The PDK used here is IHP SG13G2 with a modified .lib file: the timing, capacitance and power values were changed, while the .lef, .gds and wire RC files are unchanged. All results below are for the modified .lib, and differ from what the original PDK gives.

`config.mk`:
```
export PLATFORM = ihp-sg13g2
export DESIGN_NAME = gpio_param_sequencer_flat
export DESIGN_NICKNAME = d
export VERILOG_FILES = /design/src/rtl/gpio_param_sequencer_if.sv /design/src/rtl/gpio_param_sequencer.sv /design/src/flat_wrapper.sv
export SDC_FILE = /design/constraint.sdc
export NUM_CORES = 1
export LEC_CHECK = 0
export BUFFER_PORTS_ARGS = -buffer_cell sg13g2_buf_4
export CAP_MARGIN = 20
export CORE_MARGIN = 20
export CORE_UTILIZATION = 52
export DETAILED_ROUTE_END_ITERATION = 6
export LIB_FILES = /design/modified/sg13g2_stdcell_typ_1p20V_25C.lib
export PLACE_DENSITY = 0.79
export SETUP_SLACK_MARGIN = 0.05
export SLEW_MARGIN = 20
export SYNTH_ARGS = -nofsm -noshare
export SYNTH_HDL_FRONTEND = slang
export SYNTH_SLANG_ARGS = --single-unit
export TNS_END_PERCENT = 30
```
`constraint.sdc`:
```
create_clock -name clk -period 2.2 [get_ports clk]
set_clock_uncertainty 0.2 [all_clocks]
set_input_delay 0.66 -clock clk [delete_from_list [all_inputs] [get_ports clk]]
set_output_delay 0.66 -clock clk [all_outputs]
set_load 0.01 [all_outputs]
```
`src/rtl/gpio_param_sequencer_if.sv`:
```
// Bus bundle between the host register bank and the GPIO parameter-set sequencer.
// The host side (master) drives control and configuration, the sequencer (slave)
// returns the set select, step index and status pulses.
interface gpio_param_sequencer_if #(
   parameter int SEQ_DEPTH   = 16,
   parameter int DWELL_WIDTH = 24
);
   logic                     start;
   logic                     stop;
   logic                     pause;
   logic                     loop;
   logic [4*SEQ_DEPTH-1:0]   seq_table;
   logic [3:0]               seq_len;
   logic [DWELL_WIDTH-1:0]   dwell;
   logic [3:0]               set_sel;
   logic [3:0]               step_idx;
   logic                     step_strobe;
   logic                     busy;
   logic                     done;

   modport master (
      output start, stop, pause, loop, seq_table, seq_len, dwell,
      input  set_sel, step_idx, step_strobe, busy, done
   );

   modport slave (
      input  start, stop, pause, loop, seq_table, seq_len, dwell,
      output set_sel, step_idx, step_strobe, busy, done
   );
endinterface

```
`src/rtl/gpio_param_sequencer.sv`:
```
// GPIO parameter-set sequencer: walks the 4-bit set select through a latched
// table of up to SEQ_DEPTH entries, holding each for max(dwell,1) cycles.
// Optional feature macro: GPIO_SEQ_LOOP_EN -- when defined, the loop input
// restarts the sequence at entry 0 instead of finishing with done.
//
//   state  | meaning
//   IDLE   | no sequence active, waiting for start
//   RUN    | dwell counter decrementing
//   PAUSED | dwell counter frozen while pause is high
module gpio_param_sequencer #(
   parameter int SEQ_DEPTH   = 16,
   parameter int DWELL_WIDTH = 24
) (
   input logic                 clk,
   input logic                 rst_n,
   gpio_param_sequencer_if.slave bus
);

`ifdef GPIO_SEQ_LOOP_EN
   localparam bit LOOP_EN = 1'b1;
`else
   localparam bit LOOP_EN = 1'b0;
`endif

   localparam logic [3:0] LEN_MAX = 4'(SEQ_DEPTH - 1);

   typedef enum logic [1:0] {
      IDLE   = 2'd0,
      RUN    = 2'd1,
      PAUSED = 2'd2
   } state_t;

   state_t                       state, state_nx;
   logic [DWELL_WIDTH-1:0]       cnt, cnt_nx;
   logic [DWELL_WIDTH-1:0]       dwell_q, dwell_nx;
   logic [SEQ_DEPTH-1:0][3:0]    tbl_q, tbl_nx;
   logic [3:0]                   len_q, len_nx;
   logic [3:0]                   step_q, step_nx;
   logic [3:0]                   set_q, set_nx;
   logic                         strobe_q, strobe_nx;
   logic                         done_q, done_nx;
   logic                         loop_ok;

   // With looping compiled out the loop input folds away to constant 0.
   assign loop_ok = LOOP_EN & bus.loop;

   // State, counter, latched configuration and output registers.
   always_ff @(posedge clk or negedge rst_n) begin
      if (!rst_n) begin
         state    <= IDLE;
         cnt      <= '0;
         dwell_q  <= '0;
         tbl_q    <= '0;
         len_q    <= '0;
         step_q   <= '0;
         set_q    <= '0;
         strobe_q <= 1'b0;
         done_q   <= 1'b0;
      end else begin
         state    <= state_nx;
         cnt      <= cnt_nx;
         dwell_q  <= dwell_nx;
         tbl_q    <= tbl_nx;
         len_q    <= len_nx;
         step_q   <= step_nx;
         set_q    <= set_nx;
         strobe_q <= strobe_nx;
         done_q   <= done_nx;
      end
   end

   // Next-state decode; stop outranks both start and step expiry, and a
   // paused cycle with pause released counts as a normal run cycle so the
   // frozen value resumes without losing a cycle.
   always_comb begin
      state_nx  = state;
      cnt_nx    = cnt;
      dwell_nx  = dwell_q;
      tbl_nx    = tbl_q;
      len_nx    = len_q;
      step_nx   = step_q;
      set_nx    = set_q;
      strobe_nx = 1'b0;
      done_nx   = 1'b0;
      case (state)
         IDLE: begin
            if (bus.start && !bus.stop) begin
               tbl_nx    = bus.seq_table;
               len_nx    = (bus.seq_len > LEN_MAX) ? LEN_MAX : bus.seq_len;
               dwell_nx  = (bus.dwell == '0) ? DWELL_WIDTH'(1) : bus.dwell;
               cnt_nx    = dwell_nx;
               step_nx   = 4'd0;
               set_nx    = bus.seq_table[3:0];
               strobe_nx = 1'b1;
               state_nx  = RUN;
            end
         end
         RUN, PAUSED: begin
            if (bus.stop) begin
               state_nx = IDLE;
            end else if (bus.pause) begin
               state_nx = PAUSED;
            end else begin
               state_nx = RUN;
               if (cnt > DWELL_WIDTH'(1)) begin
                  cnt_nx = cnt - DWELL_WIDTH'(1);
               end else if (step_q < len_q) begin
                  step_nx   = step_q + 4'd1;
                  set_nx    = tbl_q[step_nx];
                  cnt_nx    = dwell_q;
                  strobe_nx = 1'b1;
               end else if (loop_ok) begin
                  step_nx   = 4'd0;
                  set_nx    = tbl_q[0];
                  cnt_nx    = dwell_q;
                  strobe_nx = 1'b1;
               end else begin
                  state_nx = IDLE;
                  done_nx  = 1'b1;
               end
            end
         end
         default: state_nx = IDLE;
      endcase
   end

   assign bus.set_sel     = set_q;
   assign bus.step_idx    = step_q;
   assign bus.step_strobe = strobe_q;
   assign bus.done        = done_q;
   assign bus.busy        = (state != IDLE);

endmodule

```
`src/flat_wrapper.sv`:
```
// flat-port wrapper written by rule: the top's interface ports become plain ports
module gpio_param_sequencer_flat 
#(
   parameter int SEQ_DEPTH   = 16,
   parameter int DWELL_WIDTH = 24
)
  (clk, rst_n, bus_start, bus_stop, bus_pause, bus_loop, bus_seq_table, bus_seq_len, bus_dwell, bus_set_sel, bus_step_idx, bus_step_strobe, bus_busy, bus_done);
  gpio_param_sequencer_if #(.SEQ_DEPTH(SEQ_DEPTH), .DWELL_WIDTH(DWELL_WIDTH)) bus_i ();
  input logic clk;
  input logic rst_n;
  input wire logic [$bits(bus_i.start)-1:0] bus_start;
  input wire logic [$bits(bus_i.stop)-1:0] bus_stop;
  input wire logic [$bits(bus_i.pause)-1:0] bus_pause;
  input wire logic [$bits(bus_i.loop)-1:0] bus_loop;
  input wire logic [$bits(bus_i.seq_table)-1:0] bus_seq_table;
  input wire logic [$bits(bus_i.seq_len)-1:0] bus_seq_len;
  input wire logic [$bits(bus_i.dwell)-1:0] bus_dwell;
  output wire logic [$bits(bus_i.set_sel)-1:0] bus_set_sel;
  output wire logic [$bits(bus_i.step_idx)-1:0] bus_step_idx;
  output wire logic [$bits(bus_i.step_strobe)-1:0] bus_step_strobe;
  output wire logic [$bits(bus_i.busy)-1:0] bus_busy;
  output wire logic [$bits(bus_i.done)-1:0] bus_done;
  assign bus_i.start = bus_start;
  assign bus_i.stop = bus_stop;
  assign bus_i.pause = bus_pause;
  assign bus_i.loop = bus_loop;
  assign bus_i.seq_table = bus_seq_table;
  assign bus_i.seq_len = bus_seq_len;
  assign bus_i.dwell = bus_dwell;
  assign bus_set_sel = bus_i.set_sel;
  assign bus_step_idx = bus_i.step_idx;
  assign bus_step_strobe = bus_i.step_strobe;
  assign bus_busy = bus_i.busy;
  assign bus_done = bus_i.done;
  gpio_param_sequencer #(.SEQ_DEPTH(SEQ_DEPTH), .DWELL_WIDTH(DWELL_WIDTH)) u_core (.clk(clk), .rst_n(rst_n), .bus(bus_i));
endmodule
```
`ihp-sg13g2_excerpts/config.mk`:
```
# Excerpt of ihp-sg13g2/config.mk
# A value set with ?= is a default, which the design's own settings replace.
export DONT_USE_CELLS += \
sg13g2_lgcp_1 \
sg13g2_sighold \
sg13g2_slgcp_1 \
sg13g2_dfrbp_2
export IO_PLACER_V ?= Metal2
export IO_PLACER_H ?= Metal3
export CORE_MARGIN ?= 17.5
export PLACE_DENSITY ?= 0.65
export MIN_ROUTING_LAYER    ?= Metal2
export MAX_ROUTING_LAYER    ?= Metal5
```
`ihp-sg13g2_excerpts/tech.lef`:
```
# Excerpt of ihp-sg13g2/lef/sg13g2_tech.lef
LAYER Metal2
  TYPE ROUTING ;
  DIRECTION VERTICAL ;
  PITCH 0.48 ;
  WIDTH 0.20 ;
END Metal2
LAYER Metal3
  TYPE ROUTING ;
  DIRECTION HORIZONTAL ;
  PITCH 0.42 ;
  WIDTH 0.20 ;
END Metal3
LAYER Metal4
  TYPE ROUTING ;
  DIRECTION VERTICAL ;
  PITCH 0.48 ;
  WIDTH 0.20 ;
END Metal4
LAYER Metal5
  TYPE ROUTING ;
  DIRECTION HORIZONTAL ;
  PITCH 0.42 ;
  WIDTH 0.20 ;
END Metal5
# Excerpt of ihp-sg13g2/lef/sg13g2_stdcell.lef
SITE CoreSite
  CLASS CORE ;
  SIZE 0.48 BY 3.78 ;
END CoreSite
```
`ihp-sg13g2_excerpts/setRC.tcl`:
```
# Excerpt of ihp-sg13g2/setRC.tcl
# Resistance in kohm and capacitance in pF, per um of wire. Final timing uses extracted values instead.
set_layer_rc -layer Metal2 -resistance 2.53519E-03 -capacitance 1.69121E-04
set_layer_rc -layer Metal3 -resistance 1.54329E-03 -capacitance 1.82832E-04
set_layer_rc -layer Metal4 -resistance 6.31424E-04 -capacitance 1.66454E-04
set_layer_rc -layer Metal5 -resistance 6.84051E-04 -capacitance 8.57431E-05
set_wire_rc -signal -resistance 2.07259E-03 -capacitance 1.73072E-04
set_wire_rc -clock -resistance 2.48603E-03 -capacitance 1.44812E-04
```
`ihp-sg13g2_excerpts/modified/cells.lib`:
```
/* Modified .lib (not the original IHP SG13G2 values) */
/* An excerpt, not the whole library; the values are the modified ones that the flow read. It holds,
   for a selection of cell families, the type with the most total area after synthesis (run 1). Some
   cells of the worst setup path after synthesis (run 1) are included. Some of that path's arcs have
   their delay table, with only the index points near the path's slews and loads. Where several
   tables fit an arc's edges, the slowest sets its delay; tables that set no delay on this path are
   left out. The other tables are samples, cut to their first index points. Other cells, attributes
   and tables are omitted. */
/* /design/modified/sg13g2_stdcell_typ_1p20V_25C.lib (modified) */
library (sg13g2_stdcell_typ_1p20V_25C) {
  delay_model : table_lookup;
  capacitive_load_unit (1,pf);
  leakage_power_unit : "1pW";
  time_unit : "1ns";
  voltage_unit : "1V";
  input_threshold_pct_fall : 50;
  input_threshold_pct_rise : 50;
  nom_voltage : 1.2;
  output_threshold_pct_fall : 50;
  output_threshold_pct_rise : 50;
  slew_lower_threshold_pct_fall : 20;
  slew_lower_threshold_pct_rise : 20;
  slew_upper_threshold_pct_fall : 80;
  slew_upper_threshold_pct_rise : 80;
  power_lut_template (POWER_7x7ds1) {
    variable_1 : input_transition_time;
    variable_2 : total_output_net_capacitance;
  }
  lu_table_template (TIMING_DELAY_7x7ds1) {
    variable_1 : input_net_transition;
    variable_2 : total_output_net_capacitance;
  }
  power_lut_template (passive_POWER_7x1ds1) {
    variable_1 : input_transition_time;
  }
  cell (sg13g2_a21oi_1) {
    area : 9.072;
    cell_leakage_power : 108.753;
    pin (Y) {
      direction : "output";
      function : "!((A1*A2)+B1)";
      max_capacitance : 0.3;
    }
    pin (A1) {
      direction : "input";
      capacitance : 0.00304406;
      rise_capacitance : 0.00301578;
      fall_capacitance : 0.00307234;
    }
    pin (A2) {
      direction : "input";
      capacitance : 0.00307998;
      rise_capacitance : 0.00312678;
      fall_capacitance : 0.00303319;
    }
    pin (B1) {
      direction : "input";
      capacitance : 0.00290707;
      rise_capacitance : 0.00297829;
      fall_capacitance : 0.00283587;
    }
  }
  cell (sg13g2_a221oi_1) {
    area : 14.5152;
    pin (Y) {
      direction : "output";
      function : "!((A1*A2)+(B1*B2)+C1)";
      max_capacitance : 0.3;
      timing () {
        related_pin : "A2";
        timing_sense : negative_unate;
        timing_type : combinational;
        when : "(A1 * B1 * !B2 * !C1)";
        cell_rise (TIMING_DELAY_7x7ds1) {
          index_1 ("0.0186, 0.0966");
          index_2 ("0.001, 0.0234, 0.039");
          values ( \
            "0.223007, 0.598365, 0.856357", \
            "0.279909, 0.65763, 0.916011" \
          );
        }
      }
    }
    pin (A1) {
      direction : "input";
      capacitance : 0.00299622;
      rise_capacitance : 0.00297066;
      fall_capacitance : 0.00302177;
    }
    pin (A2) {
      direction : "input";
      capacitance : 0.00303249;
      rise_capacitance : 0.00308127;
      fall_capacitance : 0.00298373;
    }
    pin (B1) {
      direction : "input";
      capacitance : 0.00295378;
      rise_capacitance : 0.00294537;
      fall_capacitance : 0.00296218;
    }
    pin (B2) {
      direction : "input";
      capacitance : 0.0030508;
      rise_capacitance : 0.0031161;
      fall_capacitance : 0.0029855;
    }
    pin (C1) {
      direction : "input";
      capacitance : 0.00288446;
      rise_capacitance : 0.0029627;
      fall_capacitance : 0.00280621;
    }
  }
  cell (sg13g2_and2_1) {
    area : 9.072;
    cell_leakage_power : 134.858;
    pin (X) {
      direction : "output";
      function : "(A*B)";
      max_capacitance : 0.3;
      timing () {
        related_pin : "A";
        timing_sense : positive_unate;
        timing_type : combinational;
        cell_rise (TIMING_DELAY_7x7ds1) {
          index_1 ("0.0186, 0.0966, 0.174");
          index_2 ("0.001, 0.0234");
          values ( \
            "0.0749162, 0.152643", \
            "0.111291, 0.190117", \
            "0.13516, 0.21492" \
          );
        }
      }
    }
    pin (A) {
      direction : "input";
      capacitance : 0.00183064;
      rise_capacitance : 0.00183195;
      fall_capacitance : 0.00182933;
    }
    pin (B) {
      direction : "input";
      capacitance : 0.00182601;
      rise_capacitance : 0.00186444;
      fall_capacitance : 0.00178757;
    }
  }
  cell (sg13g2_buf_1) {
    area : 7.2576;
    cell_leakage_power : 79.4282;
    pin (X) {
      direction : "output";
      function : "A";
      max_capacitance : 0.3;
    }
    pin (A) {
      direction : "input";
      capacitance : 0.00228602;
      rise_capacitance : 0.00231566;
      fall_capacitance : 0.00225639;
    }
  }
  cell (sg13g2_buf_8) {
    area : 23.5872;
    pin (X) {
      direction : "output";
      function : "A";
      max_capacitance : 2.4;
      timing () {
        related_pin : "A";
        timing_sense : positive_unate;
        timing_type : combinational;
        cell_rise (TIMING_DELAY_7x7ds1) {
          index_1 ("0.0186, 0.0966, 0.174");
          index_2 ("0.001, 0.1872");
          values ( \
            "0.079336, 0.18277", \
            "0.133023, 0.238127", \
            "0.167952, 0.275844" \
          );
        }
      }
    }
    pin (A) {
      direction : "input";
      capacitance : 0.00865144;
      rise_capacitance : 0.00879594;
      fall_capacitance : 0.00850695;
    }
  }
  cell (sg13g2_dfrbpq_1) {
    area : 48.9888;
    cell_leakage_power : 321.625;
    pin (Q) {
      direction : "output";
      function : "IQ";
      max_capacitance : 0.3;
      timing () {
        related_pin : "CLK";
        timing_sense : non_unate;
        timing_type : rising_edge;
        cell_rise (TIMING_DELAY_7x7ds1) {
          index_1 ("0.0186, 0.0966, 0.174");
          index_2 ("0.001, 0.0234");
          values ( \
            "0.182885, 0.259221", \
            "0.226843, 0.303851", \
            "0.256876, 0.333742" \
          );
        }
      }
    }
    pin (CLK) {
      direction : "input";
      capacitance : 0.00202187;
      rise_capacitance : 0.00216763;
      fall_capacitance : 0.00185181;
      internal_power () {
        rise_power (passive_POWER_7x1ds1) {
          index_1 ("0.0186, 0.0966, 0.174");
          values ( \
            "0.0112677, 0.0108737, 0.0109006" \
          );
        }
      }
    }
    pin (D) {
      direction : "input";
      capacitance : 0.00103632;
      rise_capacitance : 0.00102896;
      fall_capacitance : 0.0010437;
    }
    pin (RESET_B) {
      direction : "input";
      capacitance : 0.00371326;
      rise_capacitance : 0.00372051;
      fall_capacitance : 0.00370722;
    }
    ff (IQ,IQN) {
      clear : "RESET_B'";
      clocked_on : "CLK";
      next_state : "D";
    }
  }
  cell (sg13g2_inv_1) {
    area : 5.4432;
    cell_leakage_power : 35.9118;
    pin (Y) {
      direction : "output";
      function : "!(A)";
      max_capacitance : 0.3;
    }
    pin (A) {
      direction : "input";
      capacitance : 0.0028101;
      rise_capacitance : 0.00286082;
      fall_capacitance : 0.0027594;
    }
  }
  cell (sg13g2_inv_4) {
    area : 10.8864;
    pin (Y) {
      direction : "output";
      function : "!(A)";
      max_capacitance : 1.2;
      timing () {
        related_pin : "A";
        timing_sense : negative_unate;
        timing_type : combinational;
        cell_rise (TIMING_DELAY_7x7ds1) {
          index_1 ("0.0186, 0.0966");
          index_2 ("0.001, 0.0936, 0.156");
          values ( \
            "0.021723, 0.109732, 0.166161", \
            "0.0403858, 0.164871, 0.223483" \
          );
        }
      }
    }
    pin (A) {
      direction : "input";
      capacitance : 0.0109967;
      rise_capacitance : 0.0111939;
      fall_capacitance : 0.0107994;
    }
  }
  cell (sg13g2_mux2_1) {
    area : 18.144;
    cell_leakage_power : 137.95;
    pin (X) {
      direction : "output";
      function : "(!S*A0)+(S*A1)";
      max_capacitance : 0.3;
      timing () {
        related_pin : "S";
        timing_sense : negative_unate;
        timing_type : combinational;
        when : "(A0 * !A1)";
        cell_fall (TIMING_DELAY_7x7ds1) {
          index_1 ("0.0186, 0.0966, 0.174");
          index_2 ("0.001, 0.0234");
          values ( \
            "0.249493, 0.368431", \
            "0.309586, 0.428395", \
            "0.347879, 0.466475" \
          );
        }
      }
      internal_power () {
        related_pin : "S";
        rise_power (POWER_7x7ds1) {
          index_1 ("0.0186, 0.0966, 0.174");
          index_2 ("0.001, 0.0234");
          values ( \
            "0.00798756, 0.00832249", \
            "0.00790718, 0.00822512", \
            "0.00787972, 0.00813536" \
          );
        }
      }
    }
    pin (A0) {
      direction : "input";
      capacitance : 0.0025303;
      rise_capacitance : 0.00256894;
      fall_capacitance : 0.00249165;
    }
    pin (A1) {
      direction : "input";
      capacitance : 0.002625;
      rise_capacitance : 0.00266348;
      fall_capacitance : 0.00258651;
    }
    pin (S) {
      direction : "input";
      capacitance : 0.00459578;
      rise_capacitance : 0.0046379;
      fall_capacitance : 0.00455367;
    }
  }
  cell (sg13g2_nand2_1) {
    area : 7.2576;
    cell_leakage_power : 48.7474;
    pin (Y) {
      direction : "output";
      function : "!(A*B)";
      max_capacitance : 0.3;
      timing () {
        related_pin : "A";
        timing_sense : negative_unate;
        timing_type : combinational;
        cell_rise (TIMING_DELAY_7x7ds1) {
          index_1 ("0.0186, 0.0966, 0.174");
          index_2 ("0.001, 0.0234, 0.039");
          values ( \
            "0.025217, 0.0964149, 0.144407", \
            "0.0485132, 0.143759, 0.193463", \
            "0.060139, 0.181272, 0.236912" \
          );
        }
      }
    }
    pin (A) {
      direction : "input";
      capacitance : 0.00199129;
      rise_capacitance : 0.00202007;
      fall_capacitance : 0.00196251;
    }
    pin (B) {
      direction : "input";
      capacitance : 0.0020549;
      rise_capacitance : 0.00213626;
      fall_capacitance : 0.00197354;
    }
  }
  cell (sg13g2_nor2b_1) {
    area : 9.072;
    pin (Y) {
      direction : "output";
      function : "!(A+!B_N)";
      max_capacitance : 0.3;
      timing () {
        related_pin : "B_N";
        timing_sense : positive_unate;
        timing_type : combinational;
        cell_rise (TIMING_DELAY_7x7ds1) {
          index_1 ("0.0186, 0.0966");
          index_2 ("0.001, 0.0234, 0.039");
          values ( \
            "0.103522, 0.292607, 0.421911", \
            "0.151818, 0.341258, 0.470961" \
          );
        }
      }
    }
    pin (A) {
      direction : "input";
      capacitance : 0.00245572;
      rise_capacitance : 0.0025178;
      fall_capacitance : 0.00239365;
    }
    pin (B_N) {
      direction : "input";
      capacitance : 0.00190338;
      rise_capacitance : 0.00192875;
      fall_capacitance : 0.00187802;
    }
  }
  cell (sg13g2_nor3_1) {
    area : 9.072;
    cell_leakage_power : 81.7723;
    pin (Y) {
      direction : "output";
      function : "!(A+B+C)";
      max_capacitance : 0.3;
    }
    pin (A) {
      direction : "input";
      capacitance : 0.00252922;
      rise_capacitance : 0.00249491;
      fall_capacitance : 0.00256353;
    }
    pin (B) {
      direction : "input";
      capacitance : 0.0025387;
      rise_capacitance : 0.00253063;
      fall_capacitance : 0.00254678;
    }
    pin (C) {
      direction : "input";
      capacitance : 0.00243496;
      rise_capacitance : 0.00249999;
      fall_capacitance : 0.00236993;
    }
  }
  cell (sg13g2_o21ai_1) {
    area : 9.072;
    cell_leakage_power : 122.841;
    pin (Y) {
      direction : "output";
      function : "!((A1+A2)*B1)";
      max_capacitance : 0.3;
      timing () {
        related_pin : "A1";
        timing_sense : negative_unate;
        timing_type : combinational;
        cell_rise (TIMING_DELAY_7x7ds1) {
          index_1 ("0.0186, 0.0966");
          index_2 ("0.001, 0.0234, 0.039");
          values ( \
            "0.116973, 0.391347, 0.579222", \
            "0.16686, 0.448056, 0.636426" \
          );
        }
      }
      internal_power () {
        related_pin : "B1";
        rise_power (POWER_7x7ds1) {
          index_1 ("0.0186, 0.0966, 0.174");
          index_2 ("0.001, 0.0234, 0.039");
          values ( \
            "0.00150174, 0.00195714, 0.00195038", \
            "0.00136574, 0.00174785, 0.0017824", \
            "0.00149723, 0.00161957, 0.00174049" \
          );
        }
      }
    }
    pin (A1) {
      direction : "input";
      capacitance : 0.00259609;
      rise_capacitance : 0.00266742;
      fall_capacitance : 0.00252477;
    }
    pin (A2) {
      direction : "input";
      capacitance : 0.00257226;
      rise_capacitance : 0.00271621;
      fall_capacitance : 0.00242832;
    }
    pin (B1) {
      direction : "input";
      capacitance : 0.00247142;
      rise_capacitance : 0.00254071;
      fall_capacitance : 0.00240212;
    }
  }
  cell (sg13g2_or3_1) {
    area : 12.7008;
    cell_leakage_power : 65.8384;
    pin (X) {
      direction : "output";
      function : "(A+B+C)";
      max_capacitance : 0.3;
      timing () {
        related_pin : "A";
        timing_sense : positive_unate;
        timing_type : combinational;
        cell_rise (TIMING_DELAY_7x7ds1) {
          index_1 ("0.0186, 0.0966");
          index_2 ("0.001, 0.0234");
          values ( \
            "0.0781132, 0.159958", \
            "0.127585, 0.209907" \
          );
        }
      }
    }
    pin (A) {
      direction : "input";
      capacitance : 0.002698;
      rise_capacitance : 0.002709;
      fall_capacitance : 0.00268701;
    }
    pin (B) {
      direction : "input";
      capacitance : 0.00262874;
      rise_capacitance : 0.00266696;
      fall_capacitance : 0.00259052;
    }
    pin (C) {
      direction : "input";
      capacitance : 0.0024992;
      rise_capacitance : 0.00259937;
      fall_capacitance : 0.00239905;
    }
  }
  cell (sg13g2_xnor2_1) {
    area : 14.5152;
    cell_leakage_power : 107.122;
    pin (Y) {
      direction : "output";
      function : "!(A^B)";
      max_capacitance : 0.3;
      timing () {
        related_pin : "A";
        timing_sense : non_unate;
        timing_type : combinational;
        cell_rise (TIMING_DELAY_7x7ds1) {
          index_1 ("0.0186, 0.0966, 0.174");
          index_2 ("0.001, 0.0234");
          values ( \
            "0.0930173, 0.31877", \
            "0.140114, 0.373777", \
            "0.169371, 0.421288" \
          );
        }
      }
    }
    pin (A) {
      direction : "input";
      capacitance : 0.00449743;
      rise_capacitance : 0.00452398;
      fall_capacitance : 0.00447088;
    }
    pin (B) {
      direction : "input";
      capacitance : 0.00407065;
      rise_capacitance : 0.00408769;
      fall_capacitance : 0.00405361;
    }
  }
}
```
Results with the modified .lib:
Use of the excerpt's cells after synthesis (run 1)
{"cell": "dfrbpq_1", "count": 128, "area_um2": 6270.6}
{"cell": "mux2_1", "count": 95, "area_um2": 1723.7}
{"cell": "o21ai_1", "count": 46, "area_um2": 417.3}
{"cell": "a21oi_1", "count": 36, "area_um2": 326.6}
{"cell": "a221oi_1", "count": 15, "area_um2": 217.7}
{"cell": "inv_1", "count": 39, "area_um2": 212.3}
{"cell": "buf_1", "count": 27, "area_um2": 196.0}
{"cell": "nor3_1", "count": 21, "area_um2": 190.5}
{"cell": "nand2_1", "count": 22, "area_um2": 159.7}
{"cell": "xnor2_1", "count": 7, "area_um2": 101.6}
{"cell": "buf_8", "count": 4, "area_um2": 94.3}
{"cell": "nor2b_1", "count": 9, "area_um2": 81.6}
{"cell": "and2_1", "count": 8, "area_um2": 72.6}
{"cell": "or3_1", "count": 5, "area_um2": 63.5}
{"cell": "inv_4", "count": 1, "area_um2": 10.9}
{"cell": "types not in the excerpt (21)", "count": 155, "area_um2": 1895.1}
{"cell": "all cells", "count": 618, "area_um2": 12033.9}

Worst setup path after synthesis (run 1), arc by arc
No wires, ideal clock.
{"block": "synth_path_start", "path_type": "input port to flip-flop", "input_arrival_ns": 0.6600}
{"cell": "nor2b_1", "pins": "B_N -> Y", "edges": "rise -> rise", "input_transition_ns": 0.0000, "fanout": 2, "load_cap_pF": 0.0050, "arc_delay_ns": 0.1259, "out_arrival_ns": 0.7859}
{"cell": "nor2_1", "pins": "B -> Y", "edges": "rise -> fall", "input_transition_ns": 0.0999, "fanout": 1, "load_cap_pF": 0.0030, "arc_delay_ns": 0.0728, "out_arrival_ns": 0.8587}
{"cell": "a221oi_1", "pins": "A2 -> Y", "edges": "fall -> rise", "input_transition_ns": 0.0489, "fanout": 1, "load_cap_pF": 0.0058, "arc_delay_ns": 0.3264, "out_arrival_ns": 1.1850}
{"cell": "a21oi_2", "pins": "B1 -> Y", "edges": "rise -> fall", "input_transition_ns": 0.2709, "fanout": 1, "load_cap_pF": 0.0036, "arc_delay_ns": 0.1219, "out_arrival_ns": 1.3070}
{"cell": "buf_4", "pins": "A -> X", "edges": "fall -> fall", "input_transition_ns": 0.1291, "fanout": 10, "load_cap_pF": 0.0418, "arc_delay_ns": 0.1978, "out_arrival_ns": 1.5047}
{"cell": "inv_4", "pins": "A -> Y", "edges": "fall -> rise", "input_transition_ns": 0.0698, "fanout": 9, "load_cap_pF": 0.0301, "arc_delay_ns": 0.0691, "out_arrival_ns": 1.5739}
{"cell": "buf_8", "pins": "A -> X", "edges": "rise -> rise", "input_transition_ns": 0.0600, "fanout": 10, "load_cap_pF": 0.0300, "arc_delay_ns": 0.1241, "out_arrival_ns": 1.6980}
{"cell": "mux2_1", "pins": "S -> X", "edges": "rise -> fall", "input_transition_ns": 0.0428, "fanout": 1, "load_cap_pF": 0.0010, "arc_delay_ns": 0.2684, "out_arrival_ns": 1.9664}
{"block": "synth_capture", "t_arrival_ns": 1.9664, "required_time_ns": 1.8443, "slack_ns": -0.1220}

Results with the modified .lib:
==> summary by stage, run 1 <==
Worst setup path
STA classifies the critical path endpoint as a flip-flop. The reg-to-reg critical path startpoint is u_core.cnt[6]$_DFFE_PN0P_. The required arrival time at the worst endpoint is 2.37 ns. The worst setup path is launched from a flip-flop. At the worst endpoint, the arrival time is 2.53 ns. The start-to-end type of the worst setup path is flip-flop to flip-flop. Counting cells, the worst reg-to-reg path comes to 8. The destination of the worst register-to-register timing path is u_core.cnt[14]$_DFFE_PN0P_. The largest fanout on the critical path is 6.

For flop-to-flop paths, the worst setup slack is -0.16 ns.

GRT
The number of global-route vias before repair is 6178. The number of antenna violations at the first check in global routing is 0. The first global-routing pass estimated 44010 um of wire. The maximum number of pins on one net before global-route repair is 17. The final global-route overflow total is 0. In the global route stage, overall resource usage came out at 10.50%.

Synth
For this run, the leading register cell type out of synthesis is dfrbpq_1. The count of state elements after synthesis is 128. The number of nets in the synthesized netlist is 716. The area share of and/or/nand/nor cells after synthesis is 11.75%. The synthesized netlist devotes 1.086% of its cell area to XOR and XNOR gates. The number of warnings reported in the yosys synthesis log is 1.

The number of different library cells in the post-synthesis netlist is 36. The share of the Yosys chip area taken by registers is 52.11%. In this run the mean area of a mapped cell was 19.47 um2. The fraction of the mapped netlist area in compound gates is 11.83%.

Synthesis produced 618 cells. Multiplexer cells account for 17.17% of the synthesized area. The mapped netlist covers 0.01203 mm2. After synthesis, the largest family of logic cells by area is multiplexers.

Timing
The worst-margin pin slew is 0.4236 ns. The slack of the critical path is -0.1603 ns. The max-fanout violation count is 1.

The time the worst path needs with I/O delays and setup is 2.360 ns. The final-report setup violation count is 25. The hold violation total from the final report is 0. The worst path uses 107.3% of the clock period. The remaining max-slew budget at the tightest pin is 83.10%.

The total negative setup slack is -1.358 ns. The tightest hold path in the finished design has a slack of 0.1698 ns. Timing would allow up to 423.7 MHz. Setup repair after global routing could not meet its margin everywhere. The number of slew-limit violations in the final report came to 0.

Detailed routing
The number of design-rule violations left by the first detailed-router iteration is 372. Across all layers, the routed design uses 6026 vias. The detail route stage leaves a number of antenna-violating nets equal to 0. The average detailed-routed wire length per instance is 31.63 um. The number of optimization iterations in the first detailed-route pass is 4.

Using the TritonRoute via totals, the vias-per-cell ratio works out to 6.557. After detailed routing, the number of remaining DRC violations is 0. Wires add up to 29070 um.

Outcome
The run finished, with violations left. The final reports fail on fanout limit, setup timing.

Placed design
The number of buffers added on ports is 107. Routability-driven placement finished with a final weighted congestion of 0.5578. The placed instances occupy a cell area of 0.01469 mm2. The HPWL after detailed placement is 20930 um.

Hold path
The classification of the worst-slack hold path is input pin to flip-flop. For hold timing, the worst endpoint is u_core.dwell_q[13]$_DFFE_PN0P_. The worst hold path was traced through 3 stages. The source of the worst hold timing path is bus_dwell[13].

Floorplanning
For this floorplan the total number of well-tap instances is 0. The die width is 192.1 um. In this run the vertical extent of the chip is 192.1 um. The overall die area is 0.03691 mm2. For this design the top-level I/O count stands at 109. The standard cell core area is 0.02236 mm2. The placement row count is 39. The starting density of the core is 53.82%.

Power and ir drop
The leakage power is 378.7 nW. IR analysis of the VDD net gives a maximum drop of 8.341 mV. The power density normalized to cell area is 725.8 mW/mm2.

Cells and area
The share of post-route cells with drive strength above 1 is 28.73%. The top cell types in the final layout, fill and taps aside, are buf_1 (127), dfrbpq_1 (121), buf_4 (116), mux2_1 (95), buf_8 (61). The number of diodes is 0. The most frequent standard cell in the layout excluding fill and tap cells is buf_1. After the last flow step, the layout net total stands at 1018. The finished cells cover 0.01677 mm2.

Compared with the post-synthesis result, the final layout area differs by 39.35%. Once layout is complete, the utilization of the core stands at 75.00%.

Clock tree
The sink count of the clock tree is 128. The number of buffers inserted during clock tree synthesis is 49. The clock tree synthesis step divided the H-tree into 5 levels. TritonCTS built the clock tree. The later pin in the worst-skew pair is clocked with a latency of 0.56 ns.

The count of hold-fix buffers inserted at cts is 0. The CTS clock-pin slew for the worst setup and hold paths is 0.03 ns. The deepest clock path buffer count is 3. The root buffer selected by CTS is buf_8.

Job
The reported max-cap violation count is 0.
## worst max-delay path by stage
stage,slack [ns],endpoint,startpoint,cells past startpoint
finish,-0.16,u_core.cnt[14]$_DFFE_PN0P_,u_core.cnt[6]$_DFFE_PN0P_,8
global route,-0.25,u_core.bus.set_sel[3]$_DFFE_PN0P_,u_core.bus.step_idx[3]$_DFFE_PN0P_,7
CTS,-0.07,u_core.cnt[17]$_DFFE_PN0P_,u_core.state[1]$_DFFE_PN0P_,8
detailed placement,-0.47,u_core.tbl_q[35]$_DFFE_PN0P_,bus_start,8
global placement,-0.34,u_core.cnt[0]$_DFFE_PN0P_,bus_dwell[22],8
floorplan,-0.06,u_core.cnt[16]$_DFFE_PN0P_,bus_start,8
## state kept, by name, summed over array words and instances, names as in the netlist
name	flops
u_core.bus.set_sel	4
u_core.dwell_q	24
u_core.tbl_q	64
u_core.cnt	24
u_core.len_q	4
u_core.bus.step_strobe	1
u_core.bus.step_idx	4
u_core.bus.done	1
u_core.state	2
## synthesized netlist by cell type (2+ instances only)
| master | instances | area [um2] |
|---|---|---|
| dfrbpq_1 | 128 | 6271 |
| mux2_1 | 95 | 1724 |
| o21ai_1 | 46 | 417.3 |
| inv_1 | 39 | 212.3 |
| a21oi_1 | 36 | 326.6 |
| buf_1 | 27 | 196.0 |
| a22oi_1 | 26 | 282.1 |
| nand2_1 | 22 | 159.7 |
| nor2_1 | 21 | 152.4 |
| nor3_1 | 21 | 190.5 |
| a221oi_1 | 15 | 217.7 |
| nand3_1 | 15 | 136.1 |
| a21o_1 | 13 | 165.1 |
| nor4_1 | 12 | 130.6 |
| buf_2 | 11 | 99.79 |
| nand2b_1 | 11 | 99.79 |
| mux4_1 | 9 | 342.9 |
| nor2b_1 | 9 | 81.65 |
| and2_1 | 8 | 72.58 |
| buf_4 | 8 | 116.1 |
| nand4_1 | 7 | 76.20 |
| xnor2_1 | 7 | 101.6 |
| or2_1 | 5 | 45.36 |
| or3_1 | 5 | 63.50 |
| buf_8 | 4 | 94.35 |
| or4_1 | 4 | 58.06 |
| and3_1 | 2 | 25.40 |
| and4_1 | 2 | 29.03 |
| nor3_2 | 2 | 32.66 |
| xor2_1 | 2 | 29.03 |
## layout make-up
class | count | area (um2)
sequential | 128 | 6283
multi-input combinational | 400 | 5166
clock buffer | 50 | 1511
timing repair buffer | 301 | 3576
fill | 826 | 5590
inverter | 40 | 234.1
## repair_timing
item / in CTS / in global routing
pin swaps: 26 / 29
setup buffers: 9 / 13
setup endpoints to repair: 51 / 80
gates resized for setup: 37 / 34
## where the power goes
group          internal (mW)  switching [mW]
Sequential              4.77           0.431
Combinational           1.86            1.31
Clock                   2.97           0.824
## per-stage QoR
stage	setup slack [ns]	cells	total power [mW]
floorplan	-0.05867	618	6.907
global placement	-0.3355	846	7.821
detailed placement	-0.4747	847	7.988
CTS	-0.07262	906	11.98
global route	-0.2463	919	12.63
finish	-0.1603	919	12.17
## critical path, cell delays in order, from the launching register on
cell and delay [ns]:
dfrbpq_2 0.23, nor4_2 0.29, and4_1 0.30, buf_2 0.22
a21oi_2 0.16, buf_1 0.15, o21ai_1 0.15, a21oi_2 0.27
a21oi_1 0.23
## per-layer routing
metal   wire, um  vias up  track usage [%]
Metal5         0        -                0
Metal4      1344        0           0.4144
Metal3     12010      216            15.66
Metal2     15710     2854            27.30
Metal1         -     2956                -
## cell families after synthesis
family / after synthesis
compound gates: 137
xor+xnor: 9
buf+inv: 90
flops: 128
mux: 104
simple gates: 150
No activity file was read; power rests on OpenSTA's default activity.
==> inputs of run 2 (changes only) <==
==> constraint.sdc (replaced) <==
create_clock -name clk -period 2.2 [get_ports clk]
set_clock_uncertainty 0.2 [all_clocks]
set_input_delay 0.55 -clock clk [delete_from_list [all_inputs] [get_ports clk]]
set_output_delay 0.55 -clock clk [all_outputs]
set_load 0.01 [all_outputs]
Results with the modified .lib:
==> run 2 against run 1 <==
The flow still finishes with violations (fanout limit, setup timing). Routed wire length shrank 3.2%. Clock power is essentially flat. Final cell count shrank 2.5%. Setup slack lost 0.086 ns. Power shrank 1.3%. Sequential share of layout area grew 0.88 points. First-iteration DRC count shrank 0.54%. Non-clock buffer count shrank 23. Maximum frequency shrank 3.5%. Combinational power shrank 5%. Critical endpoint unchanged.
==> summary by stage, run 2 (synthesis gave the netlist of run 1 again) <==
Timing
The final cycle utilization of the critical path is 111.2%. Measured against its own limit, the worst slew margin works out to 84.88%. The time the worst path needs with I/O delays and setup is 2.446 ns.

The hold violation total from the final report came to 0. The final-report setup violation count is 21. Setup slack on the critical path of the routed design comes to -0.2463 ns. The number of slew-limit violations in the final report came to 0. The minimum hold slack is 0.02524 ns. Based on the critical path, the design can be clocked at up to 408.8 MHz. The worst-margin pin slew is 0.3792 ns. Setup repair after global routing could not meet its margin everywhere. The max-fanout violation count came to 1.

For the final routed database, the setup TNS stands at -1.876 ns.

Worst setup path
The start-to-end type of the worst setup path is flip-flop to flip-flop. The critical path launch point type is a flip-flop. For the worst setup path, the data arrival time is 2.63 ns. Along the worst path, the maximum fanout reaches 6. At the worst endpoint, the required time is 2.38 ns.

The category of the worst setup path capture point is a flip-flop.

Clock tree
The clock drives 128 sinks. Clock-pin slew was measured on the worst setup and hold paths at 0.03 ns. The number of levels the H-tree was split into is 5. TritonCTS built the clock tree.

The number of buffers inserted during clock tree synthesis is 49. The source-to-sink clock delay at the later pin of the worst-skew pair is 0.57 ns. For this design, the CTS-stage hold fixing added 0 buffers. The deepest clock path buffer count is 3.

The root buffer selected by CTS is buf_8.

Floorplanning
For this configuration, the core starts out at a cell density of 53.82%. The standard cell core area is 0.02236 mm2. The flow inserted 0 tap cells. Pin placement for this block handled 109 I/O pins. From left edge to right edge, the die measures 192.1 um.

In this run the vertical extent of the chip is 192.1 um. The placement row count is 39. The die covers 0.03691 mm2.

Cells and area
The total of fill cells in the finished design is 906. Leaving out fill and tap cells, the most frequent cell in the layout is dfrbpq_1. At the end of the flow, the number of nets in the layout was 995.

In the layout the commonest cells are dfrbpq_1 (123), buf_4 (115), buf_1 (111), mux2_1 (95), buf_8 (52). The number of diodes is 0. The area growth from synthesis to final layout is 36.08%. The share of post-route cells with drive strength above 1 is 27.34%.

In the final layout, the registers with the most flip-flops are u_core.tbl_q: 64 flops, u_core.cnt: 24 flops, u_core.dwell_q: 24 flops. The register with the most flip-flops in the layout has 64 of them. For this run, the share of the core covered by cells in the final layout is 73.24%. Counting flops per register, the top entry is u_core.tbl_q. The count of placed standard cells in the final layout, fillers left out is 896.

The finished layout cell area is 0.01638 mm2.

Detailed routing
The post-route DRC violation count is 0. The number of optimization iterations in the first detailed-route pass is 5. Using the TritonRoute via totals, the vias-per-cell ratio works out to 6.681. The number of vias after detailed routing is 5986. Once detail routing completed, the nets flagged for antenna violations numbered 0.

The number of design-rule violations left by the first detailed-router iteration is 370. Dividing the detail-routed wire length by the instance count gives 31.42 um. The routed design has 28150 um of wire.

Placed design
The placed instance count is 824. The number of buffers added on ports is 107. Routability-driven placement finished with a final weighted congestion of 0.5577. The HPWL after detailed placement is 20500 um.

The post-detailed-placement cell area is 0.01441 mm2.

Power and ir drop
The power density normalized to cell area is 733.8 mW/mm2. The worst-case IR drop observed on VDD is 13.67 mV. Summed over all cells, the static leakage comes to 381.2 nW.

GRT
The Metal3 usage in global routing is 14.95%. In this run the most used layer during global routing was Metal2. Entering global routing, the biggest net connects 17 pins. The number of antenna violations at the first check in global routing was 0. The wire length of the first global-routing pass is 41880 um. The final global-route overflow total is 0.

The Metal4 demand-to-capacity share in global routing is 0.2681%. In the global route stage, Metal2 resource usage came out at 26.31%. In the global route stage, overall resource usage came out at 10.05%. The number of global-route vias before repair is 6012.

Outcome
The flow ran to the end, but the final reports show violations. The checks that failed: fanout limit, setup timing.

Job
The reported max-cap violation count is 0.

Hold path
The worst hold path belongs to the class input pin to flip-flop.
run 2: cell type report:
class | count | area (um2) | share of cell area [%]
Timing Repair Buffer | 278 | 3224 | 19.69
Multi-Input combinational cell | 400 | 5129 | 31.32
Inverter | 40 | 232.2 | 1.418
Sequential cell | 128 | 6280 | 38.34
Clock buffer | 50 | 1511 | 9.229
run 2: power by group:
group	internal, mW	switching (mW)
registers	4.77	0.425
clock network	2.98	0.834
logic	1.75	1.26
run 2: metal layers:
layer | up-vias | routed length (um)
Metal1 | 2904 | -
Metal2 | 2793 | 14780
Metal3 | 282 | 11680
Metal4 | 7 | 1677
Metal5 | - | 16
run 2: per-stage QoR:
stage | setup WS (ns) | power [mW]
6_report | -0.2463 | 12.02
3_3_place_gp | -0.1991 | 7.709
2_1_floorplan | 0.01080 | 6.833
4_1_cts | -0.06219 | 11.83
5_1_grt | -0.3736 | 12.45
3_5_place_dp | -0.3066 | 7.860
run 2: worst paths after layout:
| path | startpoint | endpoint | slack (ns) | cells after the start |
|---|---|---|---|---|
| worst max-delay path | u_core.cnt[1]$_DFFE_PN0P_ | u_core.cnt[14]$_DFFE_PN0P_ | -0.25 | 8 |
| max in group asynchronous | rst_n | u_core.tbl_q[40]$_DFFE_PN0P_ | 1.04 | 3 |
| worst min register to register | u_core.tbl_q[0]$_DFFE_PN0P_ | u_core.tbl_q[0]$_DFFE_PN0P_ | 0.21 | 2 |
| worst max register to register | u_core.cnt[1]$_DFFE_PN0P_ | u_core.cnt[14]$_DFFE_PN0P_ | -0.25 | 8 |
| min in group asynchronous | rst_n | u_core.tbl_q[53]$_DFFE_PN0P_ | 0.26 | 2 |
| worst min-delay path | bus_dwell[8] | u_core.dwell_q[8]$_DFFE_PN0P_ | 0.03 | 3 |
run 2: timing repair:
action | in CTS | in global routing
setup endpoints to repair | 38 | 98
resized for setup | 32 | 26
endpoints found under the hold margin | 0 | 0
setup buffers | 12 | 12
pin swaps | 20 | 25
run 2: worst max-delay path: stages (launching register included):
cell and delay [ns]:
dfrbpq_1 0.22, buf_1 0.18, nor3_1 0.33, nand4_1 0.36, buf_1 0.21, buf_1 0.12, o21ai_1 0.23, a21oi_2 0.21
a21oi_1 0.20
